$ cat src/rtl/platformniosci_mem_mover_pkg.sv
// Shared types and defaults for the on-chip RAM fill/copy engine.
package platformniosci_mem_mover_pkg;

  localparam int DEF_ADDR_W = 13;
  localparam int DEF_DATA_W = 32;
  localparam int DEF_RD_LAT = 1;
  localparam int DEF_LEN_W  = 14;

  localparam logic OP_FILL = 1'b0;
  localparam logic OP_COPY = 1'b1;

  typedef enum logic [2:0] {
    IDLE    = 3'd0,
    FILL_WR = 3'd1,
    CP_RD   = 3'd2,
    CP_WAIT = 3'd3,
    CP_WR   = 3'd4,
    FIN     = 3'd5
  } state_t;

endpackage

$ cat src/rtl/platformniosci_onchip_mem_mover.sv
// Avalon-MM master that fills or copies word ranges in the single-port
// on-chip RAM. One command at a time; the RAM has fixed read latency and
// no waitrequest, so every bus cycle completes in the cycle it is driven.
// Optional feature: define MEM_MOVER_CHECKSUM_EN to add a running sum of
// all written words on the checksum output.
module platformniosci_onchip_mem_mover
  import platformniosci_mem_mover_pkg::*;
#(
  parameter int ADDR_W = DEF_ADDR_W,
  parameter int DATA_W = DEF_DATA_W,
  parameter int RD_LAT = DEF_RD_LAT,
  parameter int LEN_W  = DEF_LEN_W
) (
  input  logic                clk,
  input  logic                reset_n,
  input  logic                cmd_valid,
  output logic                cmd_ready,
  input  logic                cmd_op,
  input  logic [ADDR_W-1:0]   cmd_src,
  input  logic [ADDR_W-1:0]   cmd_dst,
  input  logic [LEN_W-1:0]    cmd_len,
  input  logic [DATA_W-1:0]   cmd_pattern,
  input  logic                cmd_abort,
  output logic                busy,
  output logic                done,
  output logic                aborted,
  output logic [ADDR_W-1:0]   m_address,
  output logic                m_chipselect,
  output logic                m_write,
  output logic [DATA_W/8-1:0] m_byteenable,
  output logic [DATA_W-1:0]   m_writedata,
  output logic                m_clken,
  input  logic [DATA_W-1:0]   m_readdata
`ifdef MEM_MOVER_CHECKSUM_EN
  ,
  output logic [DATA_W-1:0]   checksum
`endif
);

  // Wait counter spans the RD_LAT cycles between read issue and capture.
  localparam int WAIT_W = (RD_LAT > 1) ? $clog2(RD_LAT) : 1;
  localparam logic [WAIT_W-1:0] WAIT_LAST = WAIT_W'(RD_LAT - 1);

  state_t              state_reg;
  state_t              state_next;
  logic [ADDR_W-1:0]   src_reg;
  logic [ADDR_W-1:0]   dst_reg;
  logic [LEN_W-1:0]    rem_reg;
  logic [DATA_W-1:0]   pattern_reg;
  logic [DATA_W-1:0]   data_reg;
  logic [WAIT_W-1:0]   wait_reg;
  logic                aborted_reg;
  logic [ADDR_W-1:0]   last_addr_reg;
  logic                accept;
  logic                abort_take;
  logic                last_word;

  assign accept     = cmd_valid && (state_reg == IDLE);
  // FIN always returns to IDLE, so abort only matters in the working states.
  assign abort_take = cmd_abort && (state_reg inside {FILL_WR, CP_RD, CP_WAIT, CP_WR});
  assign last_word  = (rem_reg == LEN_W'(1));

  assign cmd_ready    = (state_reg == IDLE);
  assign busy         = (state_reg != IDLE);
  assign done         = (state_reg == FIN);
  assign aborted      = (state_reg == FIN) && aborted_reg;
  assign m_byteenable = '1;
  assign m_clken      = reset_n;

  // State register.
  always_ff @(posedge clk) begin
    if (!reset_n) begin
      state_reg <= IDLE;
    end else begin
      state_reg <= state_next;
    end
  end

  // Next-state and bus outputs; the address parks on its last value when idle.
  always_comb begin
    state_next   = state_reg;
    m_chipselect = 1'b0;
    m_write      = 1'b0;
    m_address    = last_addr_reg;
    m_writedata  = '0;
    case (state_reg)
      IDLE: begin
        if (accept) begin
          if (cmd_len == '0) begin
            state_next = FIN;
          end else if (cmd_op == OP_COPY) begin
            state_next = CP_RD;
          end else begin
            state_next = FILL_WR;
          end
        end
      end
      FILL_WR: begin
        m_chipselect = 1'b1;
        m_write      = 1'b1;
        m_address    = dst_reg;
        m_writedata  = pattern_reg;
        if (last_word) begin
          state_next = FIN;
        end
      end
      CP_RD: begin
        m_chipselect = 1'b1;
        m_address    = src_reg;
        state_next   = CP_WAIT;
      end
      CP_WAIT: begin
        if (wait_reg == WAIT_LAST) begin
          state_next = CP_WR;
        end
      end
      CP_WR: begin
        m_chipselect = 1'b1;
        m_write      = 1'b1;
        m_address    = dst_reg;
        m_writedata  = data_reg;
        state_next   = last_word ? FIN : CP_RD;
      end
      FIN: begin
        state_next = IDLE;
      end
      default: begin
        state_next = IDLE;
      end
    endcase
    // Abort wins even over a final write; the write driven this cycle still lands.
    if (abort_take) begin
      state_next = FIN;
    end
  end

  // Address/count datapath, read capture and abort flag.
  always_ff @(posedge clk) begin
    if (!reset_n) begin
      src_reg       <= '0;
      dst_reg       <= '0;
      rem_reg       <= '0;
      pattern_reg   <= '0;
      data_reg      <= '0;
      wait_reg      <= '0;
      aborted_reg   <= 1'b0;
      last_addr_reg <= '0;
    end else begin
      if (m_chipselect) begin
        last_addr_reg <= m_address;
      end
      if (abort_take) begin
        aborted_reg <= 1'b1;
      end
      case (state_reg)
        IDLE: begin
          if (accept) begin
            src_reg     <= cmd_src;
            dst_reg     <= cmd_dst;
            rem_reg     <= cmd_len;
            pattern_reg <= cmd_pattern;
            wait_reg    <= '0;
            aborted_reg <= 1'b0;
          end
        end
        FILL_WR, CP_WR: begin
          dst_reg <= dst_reg + ADDR_W'(1);
          rem_reg <= rem_reg - LEN_W'(1);
        end
        CP_RD: begin
          src_reg  <= src_reg + ADDR_W'(1);
          wait_reg <= '0;
        end
        CP_WAIT: begin
          wait_reg <= wait_reg + WAIT_W'(1);
          if (wait_reg == WAIT_LAST) begin
            data_reg <= m_readdata;
          end
        end
        default: begin
        end
      endcase
    end
  end

`ifdef MEM_MOVER_CHECKSUM_EN
  logic [DATA_W-1:0] checksum_reg;

  assign checksum = checksum_reg;

  // Running sum of written words; cleared on accept (accept never overlaps a write).
  always_ff @(posedge clk) begin
    if (!reset_n) begin
      checksum_reg <= '0;
    end else if (accept) begin
      checksum_reg <= '0;
    end else if (m_write) begin
      checksum_reg <= checksum_reg + m_writedata;
    end
  end
`endif

endmodule

$ cat config.mk
export PLATFORM = asap7
export DESIGN_NAME = platformniosci_onchip_mem_mover
export DESIGN_NICKNAME = d
export VERILOG_FILES = /design/src/rtl/platformniosci_mem_mover_pkg.sv /design/src/rtl/platformniosci_onchip_mem_mover.sv
export SDC_FILE = /design/constraint.sdc
export NUM_CORES = 1
export LEC_CHECK = 0
export BUFFER_PORTS_ARGS = -buffer_cell BUFx2_ASAP7_75t_R
export CAP_MARGIN = 40
export CORE_MARGIN = 1.2
export CORE_UTILIZATION = 50
export CORNER = TC
export DETAILED_ROUTE_END_ITERATION = 12
export PLACE_DENSITY = 0.8
export SLEW_MARGIN = 20
export SYNTH_ARGS = -nofsm -noshare
export SYNTH_HDL_FRONTEND = slang
export SYNTH_SLANG_ARGS = --single-unit
$ cat constraint.sdc
# times in ps, capacitances in fF
create_clock -name clk -period 600 [get_ports clk]
set_input_delay 90 -clock clk [delete_from_list [all_inputs] [get_ports clk]]
set_output_delay 90 -clock clk [all_outputs]
set_load 1 [all_outputs]
$ cat asap7_excerpts/config.mk
# From asap7/config.mk (excerpt)
# The design's config.mk overrides what is set with ?=.
export DONT_USE_CELLS          = *x1p*_ASAP7* *xp*_ASAP7*
export DONT_USE_CELLS          += SDF* ICG*
export MIN_ROUTING_LAYER       ?= M2
export MIN_CLK_ROUTING_LAYER   ?= M4
export MAX_ROUTING_LAYER       ?= M7
$ cat asap7_excerpts/tech.lef
# From asap7/lef/asap7_tech_1x_201209.lef (excerpt)
LAYER M2
  TYPE ROUTING ;
  DIRECTION HORIZONTAL ;
  WIDTH 0.018 ;
  PITCH 0.045 0.036 ;
END M2
LAYER M3
  TYPE ROUTING ;
  DIRECTION VERTICAL ;
  PITCH 0.036 ;
  WIDTH 0.018 ;
END M3
LAYER M4
  TYPE ROUTING ;
  DIRECTION HORIZONTAL ;
  PITCH 0.048 ;
  WIDTH 0.024 ;
END M4
LAYER M5
  TYPE ROUTING ;
  DIRECTION VERTICAL ;
  PITCH 0.048 ;
  WIDTH 0.024 ;
END M5
LAYER M6
  TYPE ROUTING ;
  DIRECTION HORIZONTAL ;
  PITCH 0.064 ;
  WIDTH 0.032 ;
END M6
LAYER M7
  TYPE ROUTING ;
  DIRECTION VERTICAL ;
  PITCH 0.064 ;
  WIDTH 0.032 ;
  TYPE ROUTING ;
  DIRECTION VERTICAL ;
END M7
# From asap7/lef/asap7sc7p5t_28_R_1x_220121a.lef (excerpt)
SITE asap7sc7p5t
  CLASS CORE ;
  SIZE 0.054 BY 0.270 ;
END asap7sc7p5t
$ cat asap7_excerpts/setRC.tcl
# From asap7/setRC.tcl (excerpt)
# kohm/um and fF/um, for estimates until the routed wires are extracted.
set_layer_rc -layer M2 -resistance 4.62311E-02 -capacitance 1.84542E-01
set_layer_rc -layer M3 -resistance 3.63251E-02 -capacitance 1.53955E-01
set_layer_rc -layer M4 -resistance 2.03083E-02 -capacitance 1.89434E-01
set_layer_rc -layer M5 -resistance 1.93005E-02 -capacitance 1.71593E-01
set_layer_rc -layer M6 -resistance 1.18619E-02 -capacitance 1.76146E-01
set_layer_rc -layer M7 -resistance 1.25311E-02 -capacitance 1.47030E-01
set_wire_rc -signal -resistance 3.23151E-02 -capacitance 1.73323E-01
set_wire_rc -clock -resistance 5.13971E-02 -capacitance 1.44549E-01
$ cat asap7_excerpts/cells.lib
/* Parts of the Liberty data used for synthesis and timing (excerpt, values as in the source).
   Cells: for some kinds of gate, the type with the most instances after synthesis of run 1. Some
   cells of the worst setup path after layout of run 1 are included. Delay tables are given for some
   arcs of that path, cut to the rows and columns near its slews and loads. Further tables are
   examples, with their first few index points only. Units and nominal conditions, the same in each
   file, are given once. Everything else is left out. */
/* asap7/lib/NLDM/asap7sc7p5t_INVBUF_RVT_TT_nldm_220122.lib.gz */
library (asap7sc7p5t_INVBUF_RVT_TT_nldm_211120) {
  delay_model : table_lookup;
  capacitive_load_unit (1,ff);
  leakage_power_unit : "1pW";
  time_unit : "1ps";
  voltage_unit : "1V";
  input_threshold_pct_fall : 50;
  input_threshold_pct_rise : 50;
  nom_temperature : 25;
  nom_voltage : 0.7;
  output_threshold_pct_fall : 50;
  output_threshold_pct_rise : 50;
  slew_lower_threshold_pct_fall : 10;
  slew_lower_threshold_pct_rise : 10;
  slew_upper_threshold_pct_fall : 90;
  slew_upper_threshold_pct_rise : 90;
  operating_conditions (PVT_0P7V_25C) {
    process : 1;
    temperature : 25;
    voltage : 0.7;
  }
  lu_table_template (delay_template_7x7_x1) {
    variable_1 : input_net_transition;
    variable_2 : total_output_net_capacitance;
  }
  cell (BUFx2_ASAP7_75t_R) {
    area : 0.0729;
    leakage_power () {
      value : 136.426;
    }
    pin (Y) {
      direction : output;
      function : "A";
      timing () {
        related_pin : "A";
        timing_sense : positive_unate;
        timing_type : combinational;
        cell_rise (delay_template_7x7_x1) {
          index_1 ("20, 40, 80");
          index_2 ("1.44, 2.88");
          values ( \
            "22.2077, 25.515", \
            "27.6291, 31.04", \
            "34.9755, 38.488" \
          );
        }
      }
    }
    pin (A) {
      direction : input;
      capacitance : 0.534279;
    }
  }
  cell (INVx1_ASAP7_75t_R) {
    area : 0.04374;
    pin (Y) {
      direction : output;
      function : "!A";
      timing () {
        related_pin : "A";
        timing_sense : negative_unate;
        timing_type : combinational;
        cell_fall (delay_template_7x7_x1) {
          index_1 ("80, 160, 320");
          index_2 ("5.76, 11.52");
          values ( \
            "47.1425, 68.0362", \
            "63.7283, 92.1292", \
            "85.3283, 124.678" \
          );
        }
      }
    }
    pin (A) {
      direction : input;
      capacitance : 0.619928;
    }
  }
}
/* asap7/lib/NLDM/asap7sc7p5t_OA_RVT_TT_nldm_211120.lib.gz */
library (asap7sc7p5t_OA_RVT_TT_nldm_211120) {
  power_lut_template (power_template_7x7_x1) {
    variable_1 : input_transition_time;
    variable_2 : total_output_net_capacitance;
  }
  cell (OA211x2_ASAP7_75t_R) {
    area : 0.11664;
    leakage_power () {
      value : 158.446;
    }
    pin (Y) {
      direction : output;
      function : "(A1 * B * C) + (A2 * B * C)";
      internal_power () {
        related_pin : "C";
        when : "(!A1 * A2 * B)";
        rise_power (power_template_7x7_x1) {
          index_1 ("5, 10, 20");
          index_2 ("1.44, 2.88, 5.76");
          values ( \
            "0.182451, 0.188444, 0.196101", \
            "0.18054, 0.186668, 0.194851", \
            "0.179179, 0.184837, 0.192528" \
          );
        }
      }
    }
    pin (A1) {
      direction : input;
      capacitance : 0.488092;
    }
    pin (A2) {
      direction : input;
      capacitance : 0.516908;
    }
    pin (B) {
      direction : input;
      capacitance : 0.393812;
    }
    pin (C) {
      direction : input;
      capacitance : 0.404454;
    }
  }
}
/* asap7/lib/NLDM/asap7sc7p5t_SEQ_RVT_TT_nldm_220123.lib */
library (asap7sc7p5t_SEQ_RVT_TT_nldm_220123) {
  lu_table_template (delay_template_7x7) {
    variable_1 : input_net_transition;
    variable_2 : total_output_net_capacitance;
  }
  power_lut_template (passive_power_template_7x1) {
    variable_1 : input_transition_time;
  }
  cell (DFFHQNx1_ASAP7_75t_R) {
    area : 0.2916;
    leakage_power () {
      value : 229.737;
    }
    pin (QN) {
      direction : output;
      function : "IQN";
      timing () {
        related_pin : "CLK";
        timing_sense : non_unate;
        timing_type : rising_edge;
        cell_rise (delay_template_7x7) {
          index_1 ("10, 20");
          index_2 ("11.52, 23.04");
          values ( \
            "98.3684, 144.016", \
            "101.628, 147.28" \
          );
        }
      }
    }
    pin (CLK) {
      direction : input;
      capacitance : 0.474736;
      internal_power () {
        when : "(!D * !QN)";
        fall_power (passive_power_template_7x1) {
          index_1 ("5, 10, 20");
          values ( \
            "0.573837, 0.570405, 0.564506" \
          );
        }
      }
    }
    pin (D) {
      direction : input;
      capacitance : 0.558822;
    }
    ff (IQN,IQNN) {
      clocked_on : "CLK";
      next_state : "!D";
    }
  }
}
/* asap7/lib/NLDM/asap7sc7p5t_SIMPLE_RVT_TT_nldm_211120.lib.gz */
library (asap7sc7p5t_SIMPLE_RVT_TT_nldm_211120) {
  lu_table_template (delay_template_7x7_x1) {
    variable_1 : input_net_transition;
    variable_2 : total_output_net_capacitance;
  }
  cell (NAND2x1_ASAP7_75t_R) {
    area : 0.08748;
    leakage_power () {
      value : 91.2355;
    }
    pin (Y) {
      direction : output;
      function : "(!A) + (!B)";
    }
    pin (A) {
      direction : input;
      capacitance : 0.990183;
    }
    pin (B) {
      direction : input;
      capacitance : 0.990331;
    }
  }
  cell (OR3x1_ASAP7_75t_R) {
    area : 0.08748;
    pin (Y) {
      direction : output;
      function : "(A) + (B) + (C)";
      timing () {
        related_pin : "B";
        timing_sense : positive_unate;
        timing_type : combinational;
        cell_fall (delay_template_7x7_x1) {
          index_1 ("80, 160");
          index_2 ("0.72, 1.44, 2.88");
          values ( \
            "42.1911, 46.0072, 52.2006", \
            "52.2049, 56.285, 62.7755" \
          );
        }
      }
    }
    pin (A) {
      direction : input;
      capacitance : 0.591509;
    }
    pin (B) {
      direction : input;
      capacitance : 0.553062;
    }
    pin (C) {
      direction : input;
      capacitance : 0.553348;
    }
  }
}
# Word level (Yosys, flattened, before mapping)
# Index checks and enable logic that the tools add are counted.
# word_totals
ff_bits,122
out_inout_bits,56
wordCells,71
# op_classes
add_sub_neg,4
eq_ne,12
muxes,23
bitwise_logic,2
n_reduce_logical,20
# op_table
cell,n
$pmux W13 S2,3
$pmux W32 S2,1
$pmux W14 S2,1
$add A13 B1 Y13 const B,2
$mux W13,2
$mux W3,6
$pmux W3 S5,1
$eq A14 B1 Y1 const B,1
$logic_not A14 Y1,1
$mux W14,1
$sub A14 B1 Y14 const B,1
$reduce_and A2 Y1,5
$eq A3 B2 Y1 const B,2
$eq A3 B3 Y1 const B,2
$mux W1,6
$ne A3 B3 Y1 const B,2
$reduce_and A3 Y1,2
$reduce_bool A3 Y1,2
$ne A2 B2 Y1 const B,2
$reduce_bool A2 Y1,2
$reduce_bool A4 Y1,1
$reduce_or A2 Y1,2
$eq A3 B1 Y1 const B,1
$logic_and A1 B1 Y1,3
other kinds (8),9

# Longest topological paths before layout
# Gate-level depths: netlist of run 1.
# depth
word_depth,6
depth_mapped,10
ltp_nobuf,6

# Worst setup path after synthesis of run 1
# No wires, ideal clock.
# synth_timing
path_type,reg2out
start,reg state_reg[1]
end,out m_writedata[10]
t_arrival_ps,236.2
setup_slack_ps,273.8
path_stages_with_launch,7
cell_sequence,DFFHQNx1 -> BUFx2 -> NAND2x1 -> OR2x2 -> BUFx2 -> BUFx2 -> OAI22x1
# synth_between
elab_chain_cells,2
# synth_rtl
element,line_no,rtl
from (decl),platformniosci_onchip_mem_mover.sv:44,state_t state_reg;
from (signal assigned),platformniosci_onchip_mem_mover.sv:75,state_reg <= state_next;
$eq A3 B3 Y1 or $eq A3 B1 Y1 (tied branches),platformniosci_onchip_mem_mover.sv:86,case (state_reg)
$pmux W32 S2 *,platformniosci_onchip_mem_mover.sv:86,
to (decl),platformniosci_onchip_mem_mover.sv:31,"output logic [DATA_W-1:0] m_writedata,"
# Every way passes the cells marked *; elsewhere a longest branch is shown, timed or not.

# Worst setup path after layout of run 1
# layout_timing
start,reg state_reg[1]
end,out m_writedata[9]
# The elaborated chain is that of the path after synthesis.

# The excerpt's cells in the synthesized netlist of run 1
# synth_cell_usage
cell_type,n,area_um2
DFFHQNx1,122,35.575
OA211x2,94,10.964
NAND2x1,78,6.823
BUFx2,54,3.937
INVx1,44,1.925
OR3x1,15,1.312
types not in the excerpt (34),274,30.793
all cells,681,91.329

# Slew, load and delay along the final worst setup path of run 1
# Extracted parasitics: loads include the wires, and delays are computed at the effective capacitance, not at the whole load.
# layout_path_start
path_type,reg2out
launch_clock_arrival_ps,81.4
# layout_arcs
cell_type,pins,edge_in_out,wire_delay_in_ps,input_slew_ps,load_fF,cell_delay_ps
DFFHQNx1,CLK->QN,rise->rise,0.0,14.4,20.17,130.9
INVx1,A->Y,rise->fall,5.6,195.3,10.38,92.2
OR3x1,B->Y,fall->fall,1.4,121.8,1.39,51.0
BUFx6f,A->Y,fall->fall,0.1,18.8,45.50,28.6
OAI22x1,A2->Y,fall->rise,35.3,120.7,0.77,29.4
BUFx2,A->Y,rise->rise,0.1,42.5,1.25,27.6
# layout_capture
t_arrival_ps,483.7
required_time_ps,510.0
setup_slack_ps,26.3

==> impl_metrics.json, run 1 <==
{
  "via_per_inst": 7.99,
  "grt_pass1_vias": 6660,
  "reg2reg_to": "rem_reg[4]",
  "pwr_density_cell_nw_per_um2": 11900,
  "cts_root_buffer": "BUFx4",
  "cts_setup_buffers": 0,
  "grt_max_degree": 78,
  "die_h_um": 15.9,
  "reg2reg_from": "state_reg[1]",
  "clock-skew-final_ps": 6.05,
  "die_area_um2": 253,
  "ir_worst_vdd_v": 0.00445,
  "numPortBuffers": 160,
  "grt-ovfl-total": 0,
  "crit_chain": "INVx1 -> OR3x1 -> BUFx6f -> OAI22x1 -> BUFx2",
  "yosysSeqAreaShare_pct": 39.0,
  "period_needed_ps": 574,
  "hold_class": "in -> reg",
  "whs_path_depth": 3,
  "cp_slowest_cell": "DFFHQNx1",
  "cp-start-kind": "flop",
  "synth_area_per_cell_um2": 0.134,
  "maxSlewViolCount": 0,
  "hpwlAfterDp_um": 1550,
  "finalNetCount": 910,
  "syn-cell-area_um2": 91.3,
  "core_um2": 178,
  "drive_gt1_share_pct": 46.8,
  "hold_viol": 0,
  "postLayoutSetupSlackWorst_ps": 26.3,
  "setup-tns-final_ps": 0,
  "post-route-period-util_pct": 95.6,
  "dp_slack_ps": 131,
  "initial_core_util_pct": 51.3,
  "numPlacedInstances": 880,
  "rrSetupSlack_ps": 77,
  "status": "finished, final reports clean",
  "worstSetupPathType": "reg -> out",
  "clk_latency_ps": 83,
  "clkTransAtPathRegs_ps": 14,
  "grt_pass1_wl_um": 3310,
  "n_fill_cell": 870,
  "drt_iter0_drc": 258,
  "ant_nets": 0,
  "worstMarginPinSlew_ps": 229,
  "final_common_cell": "BUFx2",
  "diodes": 0,
  "setup_violations": 0,
  "cp_max_fo": 33,
  "first_pass_iters": 4,
  "timing.slew.headroom_pct": 28.4,
  "crit_arrival_ps": 484,
  "pin_count": 165,
  "utilization_pct": 60.5,
  "ys_seq_elements": 122,
  "h-tree-depth": 4,
  "drt-total-wl_um": 2150,
  "rows": 49,
  "worstHoldStart": "cmd_len[9]",
  "end_kind": "output port",
  "track_usage_pct": 10.1,
  "syn_to_final_growth_pct": 17.8,
  "final_cell_mix": "BUFx2 (162), DFFHQNx1 (122), OA211x2 (94), NAND2x1 (78), INVx1 (44)",
  "ys.warnings.count": 1,
  "wl_per_cell_um": 2.36,
  "cts_tree": "built",
  "finalNonFillerCells": 912,
  "cts_buffers": 17,
  "synth_cells": 681,
  "rsz0062_at_grt": "false",
  "cts_sinks": 122,
  "gp_congestion": 0.560,
  "fmax_mhz": 1740,
  "cts_hold_buf": 0,
  "ctsResizeCount": 0,
  "die_w_um": 15.9,
  "cp.required_ps": 510,
  "clock_path_buffers": 2,
  "cpPeakStageDelay_ps": 131,
  "drc": 0,
  "synthDistinctLibCells": 40,
  "min_to": "rem_reg[9]",
  "cap_violations": 0,
  "reg2regPathDepth": 7,
  "leakage_nw": 95.8,
  "vias": 7284
}
[how the worst max path moves through the flow]
stage | slack, ps | start | to
2_1_floorplan | 274 | state_reg[1] | m_writedata[10]
3_3_place_gp | 137 | state_reg[1] | m_writedata[5]
3_5_place_dp | 131 | state_reg[1] | m_writedata[9]
4_1_cts | 41 | state_reg[1] | m_writedata[9]
5_1_grt | 12 | state_reg[1] | m_writedata[6]
6_report | 26 | state_reg[1] | m_writedata[9]
[cells in the mapped netlist, drive strengths merged]
master	count	share of area [%]
OR2	8	0.77
OA222	1	0.19
AO221	6	0.96
DFFHQN	122	39
AO22	1	0.14
XNOR2	4	0.70
OR5	2	0.26
OAI21	17	2.2
OA211	94	12
AO21	21	2.0
AND5	5	0.64
OA21	43	4.8
AO32	14	1.8
AOI221	1	0.22
OR4	11	1.3
AO33	1	0.16
NOR3	1	0.18
AND3	18	1.7
XOR2	2	0.35
BUF	66	5.6
OA22	13	2.1
AND2	10	0.96
NOR2	18	1.7
OR3	16	1.5
TIEHI	1	0.048
AND4	9	1.0
INV	47	2.3
NAND2	80	7.8
AOI211	4	0.77
AOI22	2	0.32
AOI21	10	1.3
OAI22	32	5.1
OA33	1	0.16
[routing by layer]
layer	wire, µm	track usage [%]	part of all wire (%)
M2	779	23.6	36
M3	974	18.5	45
M4	280	3.71	13
M5	115	3.91	5.4
M6	0	0	0
M7	0	0	0
[area by class of cell]
class / instances / area [µm²] / share of cell area (%)
tie: 4 / 0.175 / 0.163
clock inverter: 5 / 0.423 / 0.393
clock buffer: 27 / 5.67 / 5.27
multi-input combinational: 445 / 48.5 / 45.1
sequential: 122 / 35.6 / 33.1
inverter: 47 / 2.14 / 1.99
tap: 98 / 2.86 / 2.66
timing repair buffer: 164 / 12.2 / 11.4
[cells by family after synthesis]
kind of cell,Yosys count,share of synthesized area [%]
compound gates,261,34.2
xor+xnor,6,1.05
buf+inv,113,7.93
flops,122,39.0
other cells,1,0.0479
simple gates,178,17.8
[worst max-delay path: cells and delay by family (launching register included)]
kind / cells / cell delay (ps)
AO/OA/AOI/OAI: 1 / 29
AND/OR/NAND/NOR: 1 / 51
buffers and inverters: 3 / 148
flip-flops: 1 / 131
[where the power goes]
part           internal (W)  switching (W)  total (W)  leakage, nW
Clock              0.000200       0.000103   0.000303         9.00
Sequential         0.000361      0.0000782   0.000439         27.2
Combinational      0.000245       0.000288   0.000533         59.6
Total              0.000806       0.000469    0.00128         95.8
[per-stage QoR]
stage / total power [W] / instance area (µm²) / hold WS (ps)
2_1_floorplan: 0.000910 / 91.5 / 63.3
3_3_place_gp: 0.000959 / 101 / 65.5
3_5_place_dp: 0.000971 / 101 / 66.7
4_1_cts: 0.00127 / 108 / 31.0
5_1_grt: 0.00131 / 108 / 30.0
6_report: 0.00128 / 108 / 33.7
No activity file was read; power rests on OpenSTA's default activity.
==> run 2, diff against run 1 <==
- CTS_BUF_LIST: default -> BUFx8_ASAP7_75t_R
- RECOVER_POWER: default -> 100
==> run 2 against run 1 <==
  * Non-clock buffer count stayed put
  * Routed wire length is essentially flat
  * Utilization decreased by 1.1 points
  * First-iteration DRC count down 0.39%
  * Worst setup slack better by 19 ps
  * Combinational power about the same
  * Final area down 1.8%
  * Critical path depth is the same
  * Critical path type unchanged
  * Maximum frequency rose by 3.5%
  * Global-route usage about the same
  * Largest power group unchanged
==> impl_metrics.json, run 2 (same netlist as run 1, synthesis figures left out) <==
{
  "crit_chain": "INVx1 -> OR3x1 -> BUFx6f -> OAI22x1 -> BUFx2",
  "gp_congestion": 0.560,
  "h-tree-depth": 4,
  "cp_slowest_cell": "DFFHQNx1",
  "cts_buffers": 17,
  "cts_tree": "built",
  "worstSetupPathType": "reg -> out",
  "leakage_nw": 92.0,
  "pwr_density_cell_nw_per_um2": 11200,
  "maxSlewViolCount": 0,
  "hpwlAfterDp_um": 1550,
  "setup_violations": 0,
  "rrSetupSlack_ps": 82,
  "finalNonFillerCells": 912,
  "timing.slew.headroom_pct": 30.0,
  "hold_class": "in -> reg",
  "cpPeakStageDelay_ps": 132,
  "hold_viol": 0,
  "rsz0062_at_grt": "false",
  "clk_latency_ps": 62,
  "diodes": 0,
  "cts_root_buffer": "BUFx8",
  "syn_to_final_growth_pct": 15.6,
  "pin_count": 165,
  "cap_violations": 0,
  "reg2reg_from": "state_reg[1]",
  "end_kind": "output port",
  "wl_per_cell_um": 2.36,
  "final_common_cell": "BUFx2",
  "drive_gt1_share_pct": 46.4,
  "die_h_um": 15.9,
  "numPlacedInstances": 880,
  "ant_nets": 0,
  "numPortBuffers": 160,
  "cts_hold_buf": 0,
  "clkTransAtPathRegs_ps": 16,
  "cp-start-kind": "flop",
  "grt_max_degree": 78,
  "drt_iter0_drc": 257,
  "vias": 7283,
  "clock-skew-final_ps": 4.19,
  "cp_max_fo": 33,
  "grt_pass1_vias": 6637,
  "fmax_mhz": 1800,
  "finalNetCount": 910,
  "grt_pass1_wl_um": 3300,
  "fin_total_pwr_w": 0.00118,
  "critPathCapture": "m_writedata[9]",
  "die_area_um2": 253,
  "grt-ovfl-total": 0,
  "period_needed_ps": 554,
  "ir_worst_vdd_v": 0.00445,
  "post-route-period-util_pct": 92.4,
  "drc": 0,
  "cts_setup_buffers": 0,
  "track_usage_pct": 10.1,
  "initial_core_util_pct": 51.3,
  "die_w_um": 15.9,
  "reg2reg_to": "rem_reg[4]",
  "cts_sinks": 122,
  "ctsResizeCount": 0,
  "first_pass_iters": 4,
  "crit_arrival_ps": 464,
  "clock_path_buffers": 2,
  "drt-total-wl_um": 2150,
  "reg2regPathDepth": 7,
  "core_um2": 178,
  "whs_ps": 53.0,
  "critPathLaunch": "state_reg[1]",
  "setup-tns-final_ps": 0,
  "final_cell_mix": "BUFx2 (161), DFFHQNx1 (122), OA211x2 (94), NAND2x1 (79), INVx1 (46)",
  "rows": 49,
  "worstMarginPinSlew_ps": 224,
  "status": "finished, final reports clean",
  "via_per_inst": 7.99,
  "cp.required_ps": 510
}
==> run 2: cell types whose count changed in the layout (fill, tap and decap cells not counted) <==
cell	before	now
NAND2x1	78	79
BUFx10	19	0
BUFx8	0	19
INVx2	2	5
BUFx6f	4	3
NAND2x2	2	1
BUFx2	162	161
BUFx24	3	0
INVx1	44	46
BUFx4f	2	0
INVx4	0	3
BUFx4	1	0
==> run 2: power breakdown <==
part | leakage (nW) | switching, W | internal [W]
registers | 27.2 | 0.0000779 | 0.000361
clock network | 5.53 | 0.0000983 | 0.000115
logic | 59.3 | 0.000287 | 0.000245
==> run 2: layout make-up <==
class / count / area, µm²
Clock buffer: 19 / 3.32
Clock inverter: 13 / 0.948
Fill cell: 882 / 72.3
Inverter: 47 / 2.14
Multi-Input combinational cell: 445 / 48.4
Sequential cell: 122 / 35.6
Tap cell: 98 / 2.86
Tie cell: 4 / 0.175
Timing Repair Buffer: 164 / 12.2
==> run 2: worst min-delay path by stage <==
stage,from,end,slack [ps],cells past startpoint
after global routing,cmd_len[9],rem_reg[9],52,3
after detailed placement,rem_reg[9],rem_reg[9],67,2
after global placement,rem_reg[9],rem_reg[9],65,2
after floorplan,rem_reg[9],rem_reg[9],63,2
final,cmd_len[9],rem_reg[9],53,3
after CTS,cmd_len[9],rem_reg[9],51,3
==> run 2: per-stage QoR <==
step	worst slack, ps	instance area, µm²	utilization [%]
6_report	45.5	106	59.4
5_1_grt	33.3	106	59.4
4_1_cts	61.5	106	59.4
3_5_place_dp	131	101	57.0
3_3_place_gp	137	101	57.0
2_1_floorplan	274	91.5	-
==> run 2: critical path: cells and delay by family (launching register included) <==
family,cells,cell delay (ps)
AO/OA/AOI/OAI,1,30
AND/OR/NAND/NOR,1,51
flip-flops,1,132
buffers and inverters,3,148
==> run 2: routing by layer <==
layer / part of all wire [%] / up-vias / track usage [%] / wire, µm
M2: 36 / 3871 / 23.7 / 778
M6: 0 / 0 / 0 / 0
M4: 13 / 100 / 3.80 / 282
M3: 45 / 580 / 18.3 / 972
M1: - / 2730 / - / -
M5: 5.4 / 2 / 3.91 / 117
M7: 0 / - / 0 / 0
==> run 3, diff against run 2 <==
- ABC_AREA: default -> 1
- PLACE_DENSITY: 0.8 -> 0.79
==> run 3 against run 2 <==
  * The run now ends with max-slew violations unresolved
  * Final area rose by 10%
  * Non-clock buffer count grew 3
  * Clock skew is 0.46 ps lower
  * Maximum frequency is 0.58% lower
  * Largest cell class unchanged
==> impl_metrics.json, run 3 <==
{
  "worstHoldStart": "cmd_pattern[15]",
  "use_m3_pct": 17.7,
  "cp-start-kind": "flop",
  "grt_pass1_wl_um": 3630,
  "hold_viol": 0,
  "grt_max_degree": 94,
  "drive_gt1_share_pct": 38.3,
  "synth_flop_cell": "DFFHQNx1",
  "clk_latency_ps": 63,
  "ys_seq_elements": 122,
  "die_area_um2": 278,
  "grt_busiest_layer": "M2",
  "hold_class": "in -> reg",
  "status": "complete, but fails checks",
  "fmax_mhz": 1790,
  "diodes": 0,
  "ctsResizeCount": 0,
  "cts_sinks": 122,
  "seq_area_um2": 35.6,
  "worstMarginPinSlew_ps": 389,
  "synthDistinctLibCells": 37,
  "rrSetupSlack_ps": 74,
  "synth_cells": 841,
  "whs_ps": 48.1,
  "period_needed_ps": 558,
  "utilization_pct": 58.4,
  "reg2regPathDepth": 7,
  "setup_violations": 0,
  "finalNetCount": 1079,
  "cp_max_fo": 25,
  "rsz0062_at_grt": "false",
  "maxSlewViolCount": 94,
  "via_per_inst": 7.34,
  "timing.slew.headroom_pct": -21.7,
  "cts_root_buffer": "BUFx8",
  "synth_area_per_cell_um2": 0.121,
  "grtUsagem2_pct": 24.9,
  "grt-ovfl-total": 0,
  "clock-skew-final_ps": 3.73,
  "core_um2": 199,
  "pwr_density_cell_nw_per_um2": 11400,
  "numPortBuffers": 160,
  "ant_nets": 0,
  "cts_tree": "built",
  "multi_input_area_um2": 55.0,
  "reg2reg_to": "dst_reg[5]",
  "n_fill_cell": 1067,
  "grt_use_m4_pct": 3.39,
  "grt_pass1_vias": 7277,
  "yosys-top-cells-count": "INVx1 (125), DFFHQNx1 (122), OA21x2 (91)",
  "clkTransAtPathRegs_ps": 19,
  "cts_hold_buf": 0,
  "pin_count": 165,
  "final_common_cell": "BUFx2",
  "setup-tns-final_ps": 0,
  "die_w_um": 16.7,
  "cts_setup_buffers": 0,
  "yosysTopAreaCell": "DFFHQNx1",
  "synth_most_common_cell": "INVx1",
  "crit_arrival_ps": 468,
  "h-tree-depth": 4,
  "violations": "max-slew violations",
  "synth-async-reset-ratio_pct": 0,
  "die_h_um": 16.7,
  "whs_path_depth": 2,
  "yosysSeqAreaShare_pct": 35.0,
  "final_cell_mix": "BUFx2 (164), INVx1 (130), DFFHQNx1 (122), OA21x2 (91), NAND2x1 (83)",
  "cp.required_ps": 510,
  "syn_to_final_growth_pct": 14.4,
  "worstSetupPathType": "reg -> out",
  "reg2reg_from": "state_reg[1]",
  "first_pass_iters": 4,
  "end_kind": "output port",
  "synthTopCellsByArea": "DFFHQNx1 (35%), OA21x2 (9.1%), NAND2x1 (7.0%), AOI21x1 (5.8%), INVx1 (5.4%)",
  "leakage_nw": 103,
  "track_usage_pct": 10.0,
  "vias": 7984,
  "cap_violations": 0,
  "drt_iter0_drc": 130,
  "cts_buffers": 17,
  "syn-cell-area_um2": 102,
  "ys.warnings.count": 1,
  "wl_per_cell_um": 2.14,
  "drt-total-wl_um": 2320,
  "initial_core_util_pct": 51.0,
  "drc": 0,
  "min_to": "pattern_reg[15]",
  "synth_top_area_share_pct": 35.0,
  "ir_worst_vdd_v": 0.00436,
  "rows": 52,
  "clock_path_buffers": 2,
  "gp_congestion": 0.549,
  "post-route-period-util_pct": 93.0,
  "hpwlAfterDp_um": 1670,
  "fin_total_pwr_w": 0.00133
}
## run 3: cell types whose count changed in the layout (fill, tap and decap cells not counted), moves of 31 or more
cell,previous run,this run
INVx1,46,130
OAI22x1,32,1
OA211x2,94,34
AOI21x1,10,51
NOR2x1,18,51
OA21x2,43,91
## run 3: power breakdown
group          switching, W  total (W)  leakage [nW]  internal [W]
registers         0.0000591   0.000437          27.3      0.000378
clock network      0.000108   0.000220          5.69      0.000112
logic              0.000391   0.000670          69.7      0.000278
## run 3: metal layers
| layer | up-vias | wire length [µm] |
|---|---|---|
| M1 | 3067 | - |
| M2 | 4238 | 944 |
| M3 | 584 | 1010 |
| M4 | 95 | 280 |
| M5 | 0 | 90 |
| M6 | 0 | 0 |
| M7 | - | 0 |
## run 3: cell families (layout without fill, tap and decap cells)
group | after synthesis | count (layout) | share of synthesized area, %
compound gates | 293 | 293 | 32.1
xor+xnor | 5 | 5 | 0.788
buf+inv | 192 | 331 | 10.6
flops | 122 | 122 | 35.0
other cells | 1 | 4 | 0.0430
simple gates | 228 | 228 | 21.5
## run 3: final cells by class
type,instances,share of cell area (%)
multi-input cells,526,47.2
well taps,104,2.61
flip-flops and latches,122,30.6
inverters,132,5.05
tie cells,4,0.150
clock buffers,18,2.71
repair buffers,167,10.5
clock inverters,14,1.21
## run 3: worst max path at each step
stage,from,end,cells past startpoint
after floorplan,state_reg[0],m_address[6],8
after global placement,state_reg[1],dst_reg[5],7
after detailed placement,state_reg[1],dst_reg[5],7
after CTS,state_reg[2],m_address[7],8
after global routing,state_reg[1],m_address[0],8
final,state_reg[1],m_address[0],8
## run 3: critical path, cell delays in order, from the launching register on
cell and delay (ps):
DFFHQNx1 100, INVx1 59, NOR2x1 54, NOR2x2 28, BUFx3 50, AND2x2 38
INVx3 23, OAI21x1 19, BUFx2 24
## run 3: metrics by stage
stage               worst slack (ps)  instances  area (µm²)
floorplan                        270        844         102
global placement                 112       1054         112
detailed placement               105       1055         113
CTS                             67.7       1087         117
global route                    23.6       1087         116
finish                          42.2       1087         116
